$ cat src/rtl/read_fill_data.sv
// rtl/read_fill_data.sv - cache read data path: hit word select and miss line fill with early restart
// Optional build macro: CRITICAL_WORD_FIRST_EN (memory returns beats wrapping from the requested word)
module read_fill_data #(
   parameter int TIMEOUT = 256
) (
   input  logic         clk,
   input  logic         rst_n,
   input  logic         hit_req,
   input  logic         fill_req,
   input  logic [1:0]   offset,
   input  logic [127:0] c_data,
   input  logic         mem_rvalid,
   input  logic [31:0]  mem_rdata,
   output logic [31:0]  sys_rdata,
   output logic         sys_ack,
   output logic [127:0] fill_data,
   output logic         fill_we,
   output logic         fill_err,
   output logic         busy
);

   // Idle counter only ever holds 0..TIMEOUT-1, so log2(TIMEOUT) bits are enough.
   localparam int TW = (TIMEOUT > 1) ? $clog2(TIMEOUT) : 1;
   localparam logic [TW-1:0] TO_LAST = TW'((TIMEOUT > 0) ? (TIMEOUT - 1) : 0);

   typedef enum logic [1:0] {
      IDLE = 2'd0,
      FILL = 2'd1,
      DONE = 2'd2
   } state_t;

   state_t         state_q;
   logic [1:0]     beat_q;
   logic [1:0]     off_q;
   logic [TW-1:0]  to_q;
   logic [31:0]    sys_rdata_q;
   logic           sys_ack_q;
   logic [127:0]   fill_data_q;
   logic           fill_we_q;
   logic           fill_err_q;
   logic           busy_q;
   logic [1:0]     beat_idx;

   // Line slot written by the current beat; the requested word is the one whose slot equals the latched offset.
`ifdef CRITICAL_WORD_FIRST_EN
   assign beat_idx = off_q + beat_q;
`else
   assign beat_idx = beat_q;
`endif

   // Control FSM with all outputs registered; pulse outputs default low every cycle.
   always_ff @(posedge clk) begin
      if (!rst_n) begin
         state_q     <= IDLE;
         beat_q      <= 2'd0;
         off_q       <= 2'd0;
         to_q        <= '0;
         sys_rdata_q <= 32'd0;
         sys_ack_q   <= 1'b0;
         fill_data_q <= 128'd0;
         fill_we_q   <= 1'b0;
         fill_err_q  <= 1'b0;
         busy_q      <= 1'b0;
      end else begin
         sys_ack_q  <= 1'b0;
         fill_we_q  <= 1'b0;
         fill_err_q <= 1'b0;
         case (state_q)
            IDLE: begin
               // A hit wins over a simultaneous fill request; the fill is dropped.
               if (hit_req) begin
                  sys_rdata_q <= c_data[{offset, 5'b00000} +: 32];
                  sys_ack_q   <= 1'b1;
               end else if (fill_req) begin
                  off_q   <= offset;
                  beat_q  <= 2'd0;
                  to_q    <= '0;
                  state_q <= FILL;
                  busy_q  <= 1'b1;
               end
            end
            FILL: begin
               if (mem_rvalid) begin
                  fill_data_q[{beat_idx, 5'b00000} +: 32] <= mem_rdata;
                  beat_q <= beat_q + 2'd1;
                  to_q   <= '0;
                  // Early restart: forward the requested word straight from the beat.
                  if (beat_idx == off_q) begin
                     sys_rdata_q <= mem_rdata;
                     sys_ack_q   <= 1'b1;
                  end
                  if (beat_q == 2'd3) begin
                     state_q   <= DONE;
                     fill_we_q <= 1'b1;
                  end
               end else if (TIMEOUT != 0) begin
                  if (to_q == TO_LAST) begin
                     fill_err_q <= 1'b1;
                     state_q    <= IDLE;
                     busy_q     <= 1'b0;
                  end else begin
                     to_q <= to_q + TW'(1);
                  end
               end
            end
            DONE: begin
               // fill_we was raised on entry; this is the single cycle it is visible.
               state_q <= IDLE;
               busy_q  <= 1'b0;
            end
            default: begin
               state_q <= IDLE;
               busy_q  <= 1'b0;
            end
         endcase
      end
   end

   assign sys_rdata = sys_rdata_q;
   assign sys_ack   = sys_ack_q;
   assign fill_data = fill_data_q;
   assign fill_we   = fill_we_q;
   assign fill_err  = fill_err_q;
   assign busy      = busy_q;

endmodule

$ cat config.mk
export PLATFORM = asap7
export DESIGN_NAME = read_fill_data
export DESIGN_NICKNAME = d
export VERILOG_FILES = /design/src/rtl/read_fill_data.sv
export SDC_FILE = /design/constraint.sdc
export NUM_CORES = 1
export LEC_CHECK = 0
export BUFFER_PORTS_ARGS = -buffer_cell BUFx2_ASAP7_75t_R
export CORE_MARGIN = 3
export CORE_UTILIZATION = 53
export CORNER = TC
export CTS_CLUSTER_SIZE = 30
export DETAILED_ROUTE_END_ITERATION = 8
export HOLD_SLACK_MARGIN = 5.0
export PLACE_DENSITY = 0.83
export SETUP_SLACK_MARGIN = 10.0
export SKIP_CTS_REPAIR_TIMING = 1
export SLEW_MARGIN = 20
export SYNTH_ARGS = -nofsm -noshare
export SYNTH_HDL_FRONTEND = slang
export SYNTH_SLANG_ARGS = --single-unit
$ cat constraint.sdc
# times in ps, capacitances in fF
create_clock -name clk -period 360 [get_ports clk]
set_input_delay 0 -clock clk [delete_from_list [all_inputs] [get_ports clk]]
set_output_delay 0 -clock clk [all_outputs]
set_load 5 [all_outputs]
==> impl_metrics.yaml, run 1 <==
placed_design:
  port_buffers: 330
  place_congestion: 0.569
  dp_hpwl_um: 3140
logic_synthesis:
  syn_avg_cell_area_um2: 0.116
  syn_nets: 1294
  synth-seq-cells: 178
  synth_warnings: 1
  netlist_area_um2: 130
  synth_cell_types: 30
  netlist_instances: 1127
  ys_seq_area_share_pct: 39.8
detailed_routing:
  wl_per_cell_um: 2.45
  ant_nets: 0
  m2_length_um: 1460
  wl_um: 4510
  drt_iter0_drc: 426
  vias: 12600
  drtPass1Iterations: 4
  via_per_inst: 6.83
  drc: 0
  m3_length_um: 1950
  wl_m4_um: 904
floorplan:
  die-area_um2: 470
  coreArea_um2: 241
  rows: 57
  fp.dieH_um: 21.7
  die_w_um: 21.7
  io_pins: 331
  initial_utilization_pct: 54.1
power:
  power_mw: 1.50
  peakVddDrop_uv: 4610
  cellPowerDensity_mw_per_mm2: 8280
  p_leak_nw: 179
status:
  violations: "hold timing"
  status: "finished, violations left"
timing:
  finalHoldViolations: 9
  max_freq_mhz: 3050
  whs_ps: -26.2
  fin_tns_setup_ps: 0
  slew_viol_final: 0
  skew_ps: 5.96
  final-setup-viol-count: 0
  relSlewSlack_pct: 22.4
  fin_crit_ps: 328
  tightest_slew_ps: 248
  period_share_pct: 91.1
  rsz0062_at_grt: "false"
global_routing:
  grt_remaining_overflow: 0
  grt_max_degree: 93
  grt_pass1_wl_um: 5730
  grt_usage_pct: 9.71
  grt_pass1_vias: 9560
critical_path:
  critPathArrivalTime_ps: 399
  cp-end-kind: "flop"
  required_ps: 431
  start_kind: "flop"
  crit_fanout: 50
  crit_path_top_delay_cell: "DFFHQNx1"
  path_class: "reg -> reg"
  cp_common_cell: "OR3x1"
  cpPeakStageDelay_ps: 84
  crit_chain: "INVx2 -> OR3x1 -> OR3x1 -> BUFx6f -> NAND2x1 -> OA211x2 -> BUFx2"
clocking:
  cts-root-buf: "BUFx4"
  htreeDepth: 4
  clockBufferDepth: 2
  cts_buffers: 17
  clock_sinks: 178
  clk_pin_slew_worst_paths_ps: 18
  worstSkewPairLatency_ps: 85
  cts_tree: "built"
cells_and_area:
  final_cell_mix: "BUFx2, INVx1, OA211x2"
  nFillCells: 1108
  areaGrowthSynthToFinish_pct: 39.2
  final_common_cell: "BUFx2"
  drive_above_1_share_pct: 54.0
  antenna_cells: 0
  layout.nets: 1880
hold_path:
  hold_path_class: "in -> reg"
run:
  maxCapViolations: 0
-- layout make-up --
type	instances	area (um2)	share of cell area (%)
clock buffers	23	5.29	2.92
clock inverters	8	1.28	0.707
inverters	276	12.1	6.67
multi-input cells	585	59.2	32.6
flip-flops and latches	178	51.9	28.6
well taps	114	3.32	1.83
repair buffers	655	48.5	26.7
-- power breakdown --
group | internal (mW) | total [mW] | switching [mW]
Sequential | 0.613 | 0.623 | 0.00983
Clock | 0.326 | 0.563 | 0.237
Combinational | 0.163 | 0.317 | 0.154
-- cell usage after synthesis --
cell type,instances,share of area (%)
OR3x1,70,4.7
NAND2x2,1,0.11
AND2x2,5,0.34
BUFx4f,3,0.27
AO21x1,71,4.8
AOI211x1,1,0.13
NOR2x1,9,0.60
NAND2x1,138,9.3
BUFx6f,3,0.34
BUFx12f,2,0.40
OR5x1,1,0.089
OA211x2,196,18
AO221x1,3,0.34
OR2x2,4,0.27
AND3x1,7,0.47
XNOR2x2,1,0.12
AO33x2,1,0.11
OR4x1,1,0.078
OA21x2,35,2.7
BUFx3,7,0.47
AO222x2,1,0.13
AOI21x1,2,0.18
OAI21x1,32,2.9
AO22x1,1,0.10
INVx2,2,0.089
DFFHQNx1,178,40
INVx1,274,9.2
BUFx2,73,4.1
AND4x1,4,0.31
XNOR2x1,1,0.13
-- logic make-up (layout without fill, tap and decap cells) --
logic type,count (synthesis),in the layout,share of synthesized area [%]
DFF,178,178,39.8
buffers and inverters,364,962,14.8
xor gates and xnor gates,2,2,0.257
AOI/OAI and AO/OA,343,343,28.9
and+or+nand+nor,240,240,16.2
-- registers in the layout, summed over array words and instances (netlist names) --
register and count:
to_q 8, beat_idx 2, off_q 2, busy 1, fill_we 1, sys_rdata 32
fill_err 1, state_q 2, sys_ack 1, fill_data 128
-- path summary, 6_finish.rpt --
path	startpoint	endpoint	slack, ps	cells after the start
worst min register to register	to_q[7]$_SDFFE_PN0P_	to_q[7]$_SDFFE_PN0P_	60	1
worst max register to register	state_q[1]$_SDFFE_PN0P_	fill_data[54]$_SDFFE_PN0P_	32	7
worst max-delay path	state_q[1]$_SDFFE_PN0P_	fill_data[54]$_SDFFE_PN0P_	32	7
worst min-delay path	mem_rvalid	to_q[7]$_SDFFE_PN0P_	-26	4
-- worst max-delay path: cells and delay by family (launching register included) --
family,cells,cell delay (ps)
AOI/OAI and AO/OA,1,29
buffers and inverters,3,74
and+or+nand+nor,3,102
DFF,1,84
-- metal layers --
layer,GRT usage [%],share of wire [%]
M2,20.0,32
M3,16.0,43
M4,9.24,20
M5,3.07,4.1
M6,0,0
M7,0,0
-- per-stage QoR --
stage	utilization [%]	instance area [um2]	hold slack [ps]	setup slack, ps	cells
CTS	66.0	159	-49.5	61.2	1530
floorplan	-	130	19.4	93.8	1127
global route	75.3	182	-28.7	26.7	1839
detailed placement	63.3	152	42.7	48.5	1499
global placement	63.3	152	42.5	50.9	1499
finish	75.3	182	-26.2	31.9	1839
Note: power is estimated with default switching activity, not from simulation.
==> run 2, diff against run 1 <==
--- a/config.mk
+++ b/config.mk
@@ -5,9 +5,10 @@
 export SDC_FILE = /design/constraint.sdc
 export NUM_CORES = 1
 export LEC_CHECK = 0
+export ABC_AREA = 1
 export BUFFER_PORTS_ARGS = -buffer_cell BUFx2_ASAP7_75t_R
 export CORE_MARGIN = 3
-export CORE_UTILIZATION = 53
+export CORE_UTILIZATION = 54
 export CORNER = TC
 export CTS_CLUSTER_SIZE = 30
 export DETAILED_ROUTE_END_ITERATION = 8
==> run 2 against run 1 <==
Against the previous run: the run ends with hold timing, slew limit, setup timing unresolved; non-clock buffer count grew 28; core utilization up 0.94 points; largest power group unchanged; critical endpoint is now fill_data[46]$_SDFFE_PN0P_; die area up 6.5%.
==> impl_metrics.yaml, run 2 <==
status:
  status: "finished, violations left"
  violations: "hold timing, slew limit, setup timing"
detailed_routing:
  drc: 0
  drtPass1Iterations: 4
  wl_per_cell_um: 2.61
  via_per_inst: 7.06
  vias: 14100
  ant_nets: 0
  drt_iter0_drc: 303
  wl_um: 5220
global_routing:
  grt_max_degree: 130
  grt_usage_pct: 9.95
  grt_pass1_vias: 10700
  grt_remaining_overflow: 0
  grt_pass1_wl_um: 6290
critical_path:
  critPathArrivalTime_ps: 433
  worstRegToRegCells: 7
  start_kind: "flop"
  cp-end-kind: "flop"
  path_class: "reg -> reg"
  crit_fanout: 97
  required_ps: 430
clocking:
  worstSkewPairLatency_ps: 86
  clk_pin_slew_worst_paths_ps: 20
  clockBufferDepth: 2
  cts_buffers: 17
  cts_tree: "built"
  clock_sinks: 178
  htreeDepth: 4
  cts-root-buf: "BUFx4"
timing:
  period_share_pct: 101
  max_freq_mhz: 2750
  fin_tns_setup_ps: -17.1
  layout_setup_ws_ps: -3.00
  fin_crit_ps: 363
  relSlewSlack_pct: -17.4
  tightest_slew_ps: 376
  slew_viol_final: 64
  whs_ps: -10.3
  finalHoldViolations: 11
  skew_ps: 5.73
  final-setup-viol-count: 18
  rsz0062_at_grt: "false"
cells_and_area:
  stdcell_count: 2000
  final_cell_mix: "BUFx2, INVx1, DFFHQNx1"
  final_common_cell: "BUFx2"
  nFillCells: 1093
  layout.nets: 2036
  largest_reg_flops: 128
  areaGrowthSynthToFinish_pct: 36.8
  antenna_cells: 0
  drive_above_1_share_pct: 42.9
placed_design:
  dpl.cell_count: 1634
  dp_hpwl_um: 3370
  port_buffers: 330
  pre_cts_slack_ps: 30.5
  place_congestion: 0.566
power:
  peakVddDrop_uv: 4370
  cellPowerDensity_mw_per_mm2: 7760
  p_leak_nw: 186
  power_mw: 1.54
floorplan:
  initial_utilization_pct: 55.7
  io_pins: 331
  die_w_um: 22.4
  fp.dieH_um: 22.4
  die-area_um2: 501
  coreArea_um2: 260
  rows: 59
logic_synthesis:
  netlist_instances: 1268
  netlist_area_um2: 145
  synth_cell_types: 26
  synth_area_leader_cell: "DFFHQNx1"
  syn_avg_cell_area_um2: 0.114
  synth-seq-cells: 178
  synth_warnings: 1
  synth_common_cells: "INVx1, DFFHQNx1, OAI21x1"
  synth_top_area_share_pct: 35.8
  ys_async_sr_fraction_pct: 0
  synthMostInstantiatedCell: "INVx1"
  ys_seq_area_share_pct: 35.8
  syn_nets: 1435
  synth_flop_cell: "DFFHQNx1"
  synth.top_cells.by_area: "DFFHQNx1, OAI21x1, OR3x1, AOI21x1, INVx1"
hold_path:
  hold_path_class: "in -> reg"
  whs_path_depth: 7
run:
  maxCapViolations: 0
run 2: changes by cell type in the layout (fill, tap and decap cells not counted), sizes merged, moves of 25 or more:
cell / previous run / this run
OAI21: 32 / 163
AO21: 71 / 98
AND2: 5 / 38
INV: 282 / 231
AND3: 7 / 101
NAND2: 139 / 26
NOR2: 9 / 78
AOI21: 2 / 84
OA211: 196 / 2
OR3: 70 / 125
BUF: 678 / 703
run 2: path summary, 6_finish.rpt:
| kind | start | end | slack (ps) |
|---|---|---|---|
| max | state_q[1]$_SDFFE_PN0P_ | fill_data[46]$_SDFFE_PN0P_ | -3 |
| min | c_data[16] | sys_rdata[16]$_SDFFE_PN0P_ | -10 |
| max reg2reg | state_q[1]$_SDFFE_PN0P_ | fill_data[46]$_SDFFE_PN0P_ | -3 |
| min reg2reg | busy$_SDFFE_PN0P_ | busy$_SDFFE_PN0P_ | 68 |
run 2: worst max-delay path: stages, from the launching register on:
cell and delay [ps]:
DFFHQNx1 83, INVx3 19, NOR2x2 33, NAND2x2 24, INVx3 14, BUFx6f 32, AO21x1 38, AND3x1 25
run 2: power breakdown:
part           leakage (nW)  switching [mW]  internal (mW)
combinational           139           0.218          0.167
clock                  8.20           0.266          0.266
sequential             39.3         0.00720          0.612
run 2: per-layer routing:
metal | wire [um] | up-vias | GRT usage, %
M2 | 1590 | 7278 | 20.9
M6 | 7 | 2 | 0
M4 | 1040 | 203 | 8.33
M5 | 270 | 6 | 4.06
M1 | - | 5306 | -
M7 | 0 | - | 0
M3 | 2310 | 1331 | 16.3
run 2: through the flow:
| step | util (%) | area, um2 | hold slack [ps] |
|---|---|---|---|
| after floorplan | - | 145 | 10.8 |
| final | 76.3 | 198 | -10.3 |
| after detailed placement | 64.2 | 167 | 36.9 |
| after global placement | 64.2 | 167 | 36.8 |
| after CTS | 66.9 | 174 | -57.0 |
| after global routing | 76.3 | 198 | -11.0 |
run 2: cell families (layout without fill, tap and decap cells):
family,after synthesis,count (layout),share of synthesized area (%)
XOR/XNOR,5,5,0.554
AND/OR/NAND/NOR,375,375,22.8
buffers and inverters,327,941,12.3
flip-flops,178,178,35.8
AO/OA/AOI/OAI,383,383,28.5
run 2: area by class of cell:
class	count	area, um2	share of cell area (%)
repair buffers	683	50.6	25.5
multi-input cells	763	75.1	37.9
well taps	118	3.44	1.74
clock buffers	20	4.13	2.08
flip-flops and latches	178	51.9	26.2
inverters	226	10.0	5.06
clock inverters	12	2.93	1.48
==> run 3, diff against run 2 <==
--- a/config.mk
+++ b/config.mk
@@ -7,13 +7,15 @@
 export LEC_CHECK = 0
 export ABC_AREA = 1
 export BUFFER_PORTS_ARGS = -buffer_cell BUFx2_ASAP7_75t_R
+export CORE_ASPECT_RATIO = 1.75
 export CORE_MARGIN = 3
 export CORE_UTILIZATION = 54
 export CORNER = TC
 export CTS_CLUSTER_SIZE = 30
 export DETAILED_ROUTE_END_ITERATION = 8
+export GPL_TIMING_DRIVEN = 0
 export HOLD_SLACK_MARGIN = 5.0
-export PLACE_DENSITY = 0.83
+export PLACE_DENSITY = 0.91
 export SETUP_SLACK_MARGIN = 10.0
 export SKIP_CTS_REPAIR_TIMING = 1
 export SLEW_MARGIN = 20
==> run 3 against run 2 <==
Against the previous run: the run now ends clean; critical path depth rose by 3; total power rose by 9.2%; first-iteration DRC count rose by 9.9%; final cell count rose by 3.5%; register-to-register slack improved by 31 ps; largest power group is now clock.
==> impl_metrics.yaml, run 3 (synthesized netlist as in run 2, its figures left out) <==
status:
  status: "finished clean"
floorplan:
  coreArea_um2: 263
  io_pins: 331
  die-area_um2: 508
  die_w_um: 18.4
  rows: 79
  initial_utilization_pct: 55.1
  fp.dieH_um: 27.7
critical_path:
  worst-path-buf-inv: 6
  r2r-end: "fill_data[104]$_SDFFE_PN0P_"
  cpPeakStageDelay_ps: 52
  cp_common_cell: "BUFx2"
  crit_path_top_delay_cell: "DFFHQNx1"
  path_class: "reg -> reg"
  rrSetupSlack_ps: 28
  reg2reg_from: "state_q[1]$_SDFFE_PN0P_"
  critPathArrivalTime_ps: 396
  cp-end-kind: "flop"
  required_ps: 424
  crit_chain: "BUFx6f -> INVx3 -> NOR2x2 -> NAND2x2 -> INVx2 -> NAND2x1 -> BUFx3 -> BUFx2 -> OA21x2 -> BUFx2"
  crit_family: "buffers and inverters"
  worstRegToRegCells: 10
  start_kind: "flop"
  crit_fanout: 10
timing:
  final-setup-viol-count: 0
  layout_setup_ws_ps: 27.6
  fin_tns_setup_ps: 0
  rsz0062_at_grt: "false"
  whs_ps: 7.22
  tightest_slew_ps: 120
  finalHoldViolations: 0
  period_share_pct: 92.3
  max_freq_mhz: 3010
  skew_ps: 5.86
  slew_viol_final: 0
  relSlewSlack_pct: 62.4
  fin_crit_ps: 332
run:
  maxCapViolations: 0
clocking:
  cts-root-buf: "BUFx8"
  clock_sinks: 178
  worstSkewPairLatency_ps: 79
  htreeDepth: 4
  clockBufferDepth: 2
  cts_tree: "built"
  clk_pin_slew_worst_paths_ps: 14
  cts_buffers: 17
power:
  p_sw_share_pct: 28.4
  power.share.clock_pct: 39.6
  cellPowerDensity_mw_per_mm2: 8330
  internal_power_mw: 1.20
  p_switching_mw: 0.477
  peakVddDrop_uv: 3970
  pwr-share-seq_pct: 37.2
  p_comb_share_pct: 23.2
  p_leak_nw: 194
  power_mw: 1.68
cells_and_area:
  areaGrowthSynthToFinish_pct: 39.2
  layout.nets: 2067
  final_common_cell: "BUFx2"
  antenna_cells: 0
  seq_area_um2: 51.9
  multi_input_area_um2: 75.1
  largest_reg_flops: 128
  final_cell_mix: "BUFx2, INVx1, DFFHQNx1"
  drive_above_1_share_pct: 43.7
  design_area_um2: 202
  nFillCells: 1113
detailed_routing:
  ant_nets: 0
  vias: 14400
  drt_iter0_drc: 333
  drc: 0
  wl_per_cell_um: 2.70
  wl_um: 5590
  via_per_inst: 6.96
  drtPass1Iterations: 5
global_routing:
  grt_max_degree: 17
  grt_remaining_overflow: 0
  grt_usage_pct: 11.0
  grt_pass1_vias: 11600
  grt_pass1_wl_um: 6880
placed_design:
  port_buffers: 330
  dpl-instance-area_um2: 173
  pre_cts_slack_ps: 50.8
  place_congestion: 0.598
  dp_hpwl_um: 4020
hold_path:
  hold_path_class: "in -> reg"
  whs_path_depth: 5
  whs_endpoint: "busy$_SDFFE_PN0P_"
  holdCritStartpoint: "fill_req"
## run 3: cell types whose count changed in the layout (fill, tap and decap cells not counted), moves of 2 or more
cell	change
BUFx4f	+4
BUFx6f	-4
BUFx2	+36
BUFx4	-3
CKINVDCx6p67	-4
BUFx16f	+16
INVx1	+3
BUFx5	+2
BUFx10	-16
## run 3: worst max path at each step
stage	from	end	slack, ps	cells after the start
finish	state_q[1]$_SDFFE_PN0P_	fill_data[104]$_SDFFE_PN0P_	28	10
global route	state_q[1]$_SDFFE_PN0P_	fill_data[106]$_SDFFE_PN0P_	20	10
CTS	state_q[1]$_SDFFE_PN0P_	fill_data[101]$_SDFFE_PN0P_	51	9
detailed placement	state_q[1]$_SDFFE_PN0P_	fill_data[101]$_SDFFE_PN0P_	51	9
global placement	state_q[1]$_SDFFE_PN0P_	fill_data[108]$_SDFFE_PN0P_	54	9
floorplan	state_q[1]$_SDFFE_PN0P_	fill_data[111]$_SDFFE_PN0P_	91	10
## run 3: per-layer routing
layer,vias to the layer above,track usage [%],wire [um]
M4,250,9.76,1060
M1,5367,-,-
M2,7538,18.6,1520
M6,0,0,0
M7,-,0,0
M3,1258,22.1,2710
M5,4,3.44,291
## run 3: power groups by stage
| stage | registers (mW) | logic (mW) | clock network [mW] |
|---|---|---|---|
| 6_report | 0.625 | 0.389 | 0.665 |
| 5_1_grt | 0.624 | 0.401 | 0.682 |
| 4_1_cts | 0.625 | 0.315 | 0.663 |
| 3_5_place_dp | 0.641 | 0.314 | 0 |
| 3_3_place_gp | 0.641 | 0.311 | 0 |
| 2_1_floorplan | 0.640 | 0.221 | 0 |
## run 3: cell type report
cell class                 instances  share of cell area (%)
clock inverter                     5                   0.195
timing repair buffer             613                    22.2
inverter                         226                    4.93
multi-input combinational        763                    37.3
clock buffer                      26                    3.51
tap                              158                    2.29
buffer                           101                    3.90
sequential                       178                    25.7
## run 3: worst reg2reg max path: cells and delay by family (launching register included)
kind	cells	stage delay, ps
buffers and inverters	6	158
AND/OR/NAND/NOR	3	76
flip-flops	1	52
AO/OA/AOI/OAI	1	32
## run 3: per-stage QoR
| step | utilization, % | instances |
|---|---|---|
| CTS | 68.9 | 1787 |
| finish | 76.8 | 2070 |
| detailed placement | 66.1 | 1756 |
| global placement | 66.1 | 1756 |
| global route | 76.8 | 2070 |
| floorplan | - | 1268 |
